<file path="src/rtl/spi_shifter.sv">
// SPI mode-0 master shift engine, 8/16-bit frames, MSB first.
// sclk is a divided copy of raw_clk; all state runs on raw_clk.
module spi_shifter #(
  parameter int DIVISOR = 4
) (
  input  logic        raw_clk,
  input  logic        reset,
  input  logic        start,
  input  logic        width_16,
  input  logic [15:0] data_tx,
  output logic [15:0] data_rx,
  output logic        busy,
  output logic        done,
  output logic        sclk,
  output logic        mosi,
  input  logic        miso
);

  localparam logic [7:0] DIV_LAST = 8'(DIVISOR - 1);

  typedef enum logic [1:0] {
    IDLE,
    SHIFT_LOW,
    SHIFT_HIGH,
    DONE
  } state_t;

  state_t      state;
  state_t      state_next;
  logic [15:0] tx_sr;
  logic [15:0] rx_sr;
  logic [4:0]  bit_cnt;
  logic [7:0]  div_cnt;
  logic        armed;
  logic        wide;
  logic        tick;
  logic        accept;
  logic        last;

  // mosi is the MSB of the left-aligned TX register
  assign mosi = tx_sr[15];

  always_ff @(posedge raw_clk or posedge reset) begin
    if (reset) state <= IDLE;
    else       state <= state_next;
  end

  always_comb begin
    state_next = state;
    tick       = (div_cnt == DIV_LAST);
    accept     = (state == IDLE) && start && armed;
    last       = (bit_cnt == 5'd1);
    unique case (state)
      IDLE:       if (accept) state_next = SHIFT_LOW;
      SHIFT_LOW:  if (tick) state_next = SHIFT_HIGH;
      SHIFT_HIGH: if (tick) state_next = last ? DONE : SHIFT_LOW;
      DONE:       state_next = IDLE;
    endcase
  end

  always_ff @(posedge raw_clk or posedge reset) begin
    if (reset) begin
      tx_sr   <= '0;
      rx_sr   <= '0;
      bit_cnt <= '0;
      div_cnt <= '0;
      armed   <= 1'b0;
      wide    <= 1'b0;
      data_rx <= '0;
      busy    <= 1'b0;
      done    <= 1'b0;
      sclk    <= 1'b0;
    end else begin
      done <= 1'b0;
      unique case (state)
        IDLE: begin
          if (!start) armed <= 1'b1;
          if (accept) begin
            armed   <= 1'b0;
            busy    <= 1'b1;
            wide    <= width_16;
            tx_sr   <= width_16 ? data_tx : {data_tx[7:0], 8'h00};
            rx_sr   <= '0;
            bit_cnt <= width_16 ? 5'd16 : 5'd8;
            div_cnt <= '0;
            sclk    <= 1'b0;
          end
        end
        SHIFT_LOW: begin
          if (tick) begin
            div_cnt <= '0;
            sclk    <= 1'b1;
            rx_sr   <= {rx_sr[14:0], miso};
          end else begin
            div_cnt <= div_cnt + 8'd1;
          end
        end
        SHIFT_HIGH: begin
          if (tick) begin
            div_cnt <= '0;
            sclk    <= 1'b0;
            bit_cnt <= bit_cnt - 5'd1;
            if (last) begin
              busy    <= 1'b0;
              done    <= 1'b1;
              tx_sr   <= '0;
              data_rx <= wide ? rx_sr : {8'h00, rx_sr[7:0]};
            end else begin
              tx_sr <= {tx_sr[14:0], 1'b0};
            end
          end else begin
            div_cnt <= div_cnt + 8'd1;
          end
        end
        DONE: ;
      endcase
    end
  end

endmodule

</file>
<file path="config.mk">
export PLATFORM = ihp-sg13g2
export DESIGN_NAME = spi_shifter
export DESIGN_NICKNAME = d
export VERILOG_FILES = /design/src/rtl/spi_shifter.sv
export SDC_FILE = /design/constraint.sdc
export NUM_CORES = 1
export LEC_CHECK = 0
export ABC_CLOCK_PERIOD_IN_PS = 3300
export BUFFER_PORTS_ARGS = -buffer_cell sg13g2_buf_2
export CAP_MARGIN = 20
export CELL_PAD_IN_SITES_DETAIL_PLACEMENT = 0
export CELL_PAD_IN_SITES_GLOBAL_PLACEMENT = 1
export CORE_MARGIN = 20
export CORE_UTILIZATION = 52
export CTS_BUF_LIST = sg13g2_buf_8
export DETAILED_ROUTE_END_ITERATION = 7
export GPL_ROUTABILITY_DRIVEN = 1
export PLACE_DENSITY = 0.95
export SLEW_MARGIN = 10
export SYNTH_ARGS = -nofsm -noshare
export SYNTH_HDL_FRONTEND = slang
export SYNTH_SLANG_ARGS = --single-unit
</file>
<file path="constraint.sdc">
create_clock -name raw_clk -period 3.3 [get_ports raw_clk]
set_input_delay 0.825 -clock raw_clk [delete_from_list [all_inputs] [get_ports raw_clk]]
set_output_delay 0.825 -clock raw_clk [all_outputs]
set_load 0.02 [all_outputs]
</file>
==> metrics.txt, run 1 <==
outcome=finished with violations; failing checks=fanout limit; CP arrival=1.63 ns; DRT iter0 DRCs=169; P_int=0.00147 W; drt pass-1 iters=4; pin count of the biggest net entering global routing=17; Bufs on Longest Clock Path=2; multiplexer share of the synthesized area=5.02%; actual slew at the worst max-slew pin=0.375 ns; Die Wd=149 µm; Max VDD drop=3.73 mV; post-synth top area share=54.2%; Syn-to-layout area delta=14.3%; post-layout util=61.2%; Via Count=2,834; Max Cap Violations=0; Relative slew margins=85.0%; Worst Path Max Fanout=8; Syn Area/Cell=17.0 µm²; drt wl/cell=24.1 µm; required time worst endpoint=3.34 ns; clock-pin slew on the worst setup and hold paths=0.03 ns; synthesis warning total=1; HPWL after detailed placement=8040 µm; Synth top cells by count=68 x dfrbpq_1, 55 x nand2_1, 53 x o21ai_1, 24 x buf_1, 21 x a21oi_1; port bufs=40; Syn Std Cell Area=0.00615 mm²; Synth Flop Type=dfrbpq_1; first-pass GRT wire length=17,300 µm; Simple-Gate Fraction of Synth Area=18.1%; max-fanout violation count=1; Fill cells=590; max-slew violations=0; Max Clk Rate=0.631 GHz; die area=0.0221 mm²; P_sw=0.000252 W; Die H=149 µm; post-CTS sizing=0; CTS tree=built; fin nets=453; CP startpoint kind=primary input; clock power share=35.7%; H-Tree Depth=4; fin crit share=48.1%; Sequential Power Share=62.1%; largest area contributor in the netlist=dfrbpq_1; GRT Util Overall=6.93%; initial antenna violation count=0; Hold WC Path Type=flop to flop; Compound-Gate Fraction of Synth Area=16.8%; TritonCTS buffer count=17; P_leak=320 nW; Logic pwr share=2.2%; Synth cell types=29; Net Sw Frac=14.6%; main area contributors after synthesis=dfrbpq_1 54%, o21ai_1 7.8%, nand2_1 6.5%; Pwr Density=245 mW/mm²; via/cell ratio=6.41; final WL=10,700 µm; CTS sink count=68; worst setup path class=primary input to async pin; IO Count=41; Final TNS setup=0 ns; Yosys reg bits=68; Tapcells=0; GPL Wtd Cong=0.544; Tot Pwr=0.00172 W; Final Critical Period=1.59 ns; initial core utilization=53.5%; vias in the first global route=2,834; buffer count from post-CTS setup fixing=0; Setup Skew=0.00469 ns; worst-skew pair later-pin latency=0.23 ns; syn_nets=382; largest family of logic cells by synthesized area=simple AND/OR/NAND/NOR gates; Final Setup Violations=0; GRT overflow=0; hold_buf cts=0; ANT cells=0; clock root buffer=buf_8; share of post-route cells with drive strength above 1=13.1%; unrepaired setup endpoints after global routing=no; # DRC=0; Placeable Area=0.0115 mm²; post-synthesis xor/xnor area fraction=0.236%; CP endpoint kind=async pin; # rows=28; Post-DRT Antenna Nets=0; Final Hold Viols=0; count leader, synth=dfrbpq_1; Synth Instances=361; register area share after synthesis=54.2%
-- power groups by stage --
stage	clock, W	sequential [W]	combinational (W)
finish	0.000615	0.00107	0.0000385
floorplan	0	0.00108	0.0000209
global route	0.000657	0.00107	0.0000423
global placement	0	0.00108	0.0000380
CTS	0.000623	0.00107	0.0000390
detailed placement	0	0.00108	0.0000387
-- cell usage in the layout (no fill, tap or decap) --
cell | synthesis | routed
xor2_1 | 1 | 1
nand2b_1 | 4 | 4
nor3_1 | 6 | 6
and4_1 | 1 | 1
buf_1 | 24 | 42
nor2b_1 | 6 | 6
mux2_1 | 17 | 17
a221oi_1 | 13 | 13
a22oi_1 | 10 | 10
or3_1 | 1 | 1
or4_1 | 5 | 5
a21oi_1 | 21 | 21
and3_1 | 7 | 7
inv_1 | 17 | 29
and2_1 | 1 | 1
buf_2 | 3 | 40
nor4_2 | 1 | 1
a21o_1 | 5 | 5
buf_8 | 1 | 17
nand3b_1 | 2 | 2
nand4_1 | 3 | 3
or2_1 | 5 | 5
dfrbpq_1 | 68 | 68
nor2_1 | 13 | 13
nand3_1 | 12 | 12
nand2_1 | 55 | 55
o21ai_1 | 53 | 53
nor4_1 | 4 | 4
-- sequential cells by signal, summed over array words and instances (netlist names) --
| signal | flops |
|---|---|
| state | 2 |
| div_cnt | 8 |
| data_rx | 16 |
| busy | 1 |
| armed | 1 |
| rx_sr | 16 |
| wide | 1 |
| bit_cnt | 5 |
| tx_sr | 16 |
| sclk | 1 |
| done | 1 |
-- worst paths after layout --
kind | slack [ns] | cells past startpoint | startpoint | end
min in group asynchronous | 0.86 | 2 | reset | data_rx[2]
min | 0.29 | 2 | tx_sr[12] | tx_sr[12]
min reg2reg | 0.29 | 2 | tx_sr[12] | tx_sr[12]
max reg2reg | 1.73 | 6 | div_cnt[0] | tx_sr[3]
max in group raw_clk | 1.72 | 7 | start | tx_sr[3]
max | 1.71 | 5 | reset | tx_sr[3]
-- stage by stage --
stage | setup WS [ns] | cell area (µm²) | hold WS [ns] | std cells
floorplan | 1.08 | 6150 | 0.267 | 361
detailed placement | 1.48 | 6560 | 0.281 | 413
global placement | 1.51 | 6560 | 0.277 | 413
finish | 1.71 | 7030 | 0.288 | 442
CTS | 1.72 | 7030 | 0.289 | 442
global route | 1.61 | 7030 | 0.296 | 442
-- routing by layer --
metal | vias to the layer above | GRT usage, % | share of wire [%] | wire [µm]
Metal4 | 0 | 0.0212 | 2.4 | 261
Metal1 | 1480 | - | - | -
Metal2 | 1302 | 17.4 | 53 | 5670
Metal5 | - | 0 | 0 | 0
Metal3 | 52 | 11.1 | 44 | 4730
-- cell families (layout without fill, tap and decap cells) --
logic type	count (synthesis)	count (layout)
XOR/XNOR	1	1
buffers and inverters	47	128
multiplexers	17	17
AO/OA/AOI/OAI	102	102
AND/OR/NAND/NOR	126	126
flip-flops	68	68
-- layout make-up --
type                    instances  area, µm²  share of cell area, %
repair buffers                 82        668                   9.50
clock buffers                  17        401                   5.71
flip-flops and latches         68       3330                   47.4
inverters                      17       92.5                   1.32
clock inverters                12       65.3                  0.930
multi-input cells             246       2470                   35.1
-- critical path, stage by stage --
cell and delay (ns):
buf_2 0.06, inv_1 0.08, buf_1 0.20, buf_1 0.21
buf_1 0.25
Power figures use the tool's default switching activity.
==> run 2, diff against run 1 <==
- ABC_CLOCK_PERIOD_IN_PS: 3300 -> 1600
- CORE_UTILIZATION: 52 -> 48
- clock period: 3.3 -> 1.6 ns (I/O delays scaled with it)
==> metrics.txt, run 2 (synthesis gave the netlist of run 1 again) <==
outcome=finished with violations (unchanged); failing checks=fanout limit (unchanged); vias in the first global route=2,857 (was 2,834); Final Hold Viols=0 (unchanged); worst-skew pair later-pin latency=0.23 ns (about the same); Setup Skew=0.00671 ns (was 0.00469 ns); Relative slew margins=86.2% (was 85.0%); first-pass GRT wire length=17,900 µm (was 17,300 µm); Fill cells=683 (was 590); Post-DRT Antenna Nets=0 (unchanged); GPL Wtd Cong=0.490 (was 0.544); crit path cell chain=or4_1 -> or4_1 -> buf_1 -> buf_1 -> a221oi_1 -> a21oi_1 (was buf_2 -> inv_1 -> buf_1 -> buf_1 -> buf_1); Critical-path top delay cell=or4_1 (was buf_1); GRT Util Overall=6.59% (was 6.93%); max-slew violations=0 (unchanged); post-CTS sizing=0 (unchanged); max-fanout violation count=1 (unchanged); Pwr Density=502 mW/mm² (was 245 mW/mm²); dpl cells=424 (was 413); actual slew at the worst max-slew pin=0.346 ns (was 0.375 ns); Max Clk Rate=0.710 GHz; crit-path max cell delay=0.30 ns (was 0.25 ns); Placeable Area=0.0124 mm² (was 0.0115 mm²); fin nets=464 (was 453); Tot Pwr=0.00357 W (was 0.00172 W); Max Cap Violations=0 (unchanged); via/cell ratio=6.29 (was 6.41); initial core utilization=49.7% (was 53.5%); share of post-route cells with drive strength above 1=14.6% (was 13.1%); CP endpoint kind=flop (was async pin); Metal2 WL=6030 µm (was 5670 µm); commonest non-fill, non-tap cells in the layout=68 x dfrbpq_1, 55 x nand2_1, 53 x o21ai_1 (unchanged); Die H=153 µm (was 149 µm); Tapcells=0 (unchanged); Worst Path Max Fanout=7 (was 8); unrepaired setup endpoints after global routing=no (unchanged); Buf/Inv on CP=2 (was 5); die area=0.0235 mm² (was 0.0221 mm²); IO Count=41 (unchanged); drt wl/cell=24.1 µm (about the same); ANT cells=0 (unchanged); non-filler cells in the finished layout=453 (was 442); buffer count from post-CTS setup fixing=0 (unchanged); required time worst endpoint=1.70 ns (was 3.34 ns); # rows=29 (was 28); H-Tree Depth=4 (unchanged); initial antenna violation count=0 (unchanged); CTS tree=built (unchanged); biggest regs=data_rx (16), rx_sr (16), tx_sr (16) (unchanged); Via Count=2,851 (was 2,834); GRT overflow=0 (unchanged); clock root buffer=buf_8 (unchanged); commonest non-fill, non-tap cell in the layout=dfrbpq_1 (unchanged); clock-pin slew on the worst setup and hold paths=0.03 ns (about the same); Final Setup Violations=0 (unchanged); TritonCTS buffer count=17 (unchanged); DRT iter0 DRCs=201 (was 169); cell family with most CP delay=simple AND/OR/NAND/NOR gates (was buffers and inverters); CP startpoint kind=flop (was primary input); final WL=10,900 µm (was 10,700 µm); Final Critical Period=1.41 ns; worst setup path class=flop to flop (was primary input to async pin); pin count of the biggest net entering global routing=17 (unchanged); Bufs on Longest Clock Path=2 (unchanged); Syn-to-layout area delta=15.9% (was 14.3%); P_leak=365 nW (was 320 nW); Hold WC Path Type=flop to flop (unchanged); drt pass-1 iters=4 (unchanged); Die Wd=153 µm (was 149 µm); hold_buf cts=0 (unchanged); DR WL Metal3=4610 µm (was 4730 µm); # DRC=0 (unchanged); fin crit share=88.1%; HPWL after detailed placement=8120 µm (was 8040 µm); CTS sink count=68 (unchanged); post-layout util=57.6% (was 61.2%); CP arrival=1.51 ns (was 1.63 ns); port bufs=40 (unchanged); Final TNS setup=0 ns (unchanged); Max VDD drop=5.46 mV (was 3.73 mV); Metal4 WL post-DR=270 µm (was 261 µm)
-- run 2: power by group --
part | total [W] | internal (W) | switching [W]
clock network | 0.00128 | 0.000794 | 0.000489
registers | 0.00221 | 0.00221 | 0.000000456
logic | 0.0000842 | 0.0000373 | 0.0000468
-- run 2: metal layers --
| metal | vias up | share of wire [%] | global-route usage (%) |
|---|---|---|---|
| Metal1 | 1500 | - | - |
| Metal2 | 1298 | 55 | 17.5 |
| Metal3 | 51 | 42 | 9.79 |
| Metal4 | 2 | 2.5 | 0 |
| Metal5 | - | 0.037 | 0 |
-- run 2: per-stage QoR --
step           hold WS [ns]  setup WS [ns]  area (µm²)
2_1_floorplan         0.267          0.284        6150
3_3_place_gp          0.277          0.248        6660
3_5_place_dp          0.279          0.205        6660
4_1_cts               0.288          0.186        7130
5_1_grt               0.298         0.0966        7130
6_report              0.284          0.191        7130
-- run 2: tightest hold or removal path, delay by kind of cell, from the launching register on --
kind | cells | cell delay, ns
AO/OA/AOI/OAI | 1 | 0.05
flip-flops | 1 | 0.17
buffers and inverters | 1 | 0.03
-- run 2: area by class of cell --
type,instances,area [µm²],share of cell area (%)
Inverter,17,94.3,1.32
Multi-Input combinational cell,246,2470,34.6
Sequential cell,68,3330,46.7
Timing Repair Buffer,93,766,10.7
Clock buffer,17,401,5.63
Clock inverter,12,65.3,0.916
-- run 2: worst paths after layout --
kind                       startpoint   endpoint  slack [ns]  cells after the start
max                        div_cnt[5]   tx_sr[3]        0.19                      6
min                         tx_sr[15]  tx_sr[15]        0.28                      2
max reg2reg                div_cnt[5]   tx_sr[3]        0.19                      6
min reg2reg                 tx_sr[15]  tx_sr[15]        0.28                      2
max in group asynchronous       reset   rx_sr[2]        0.72                      4
min in group asynchronous       reset       wide        0.44                      2
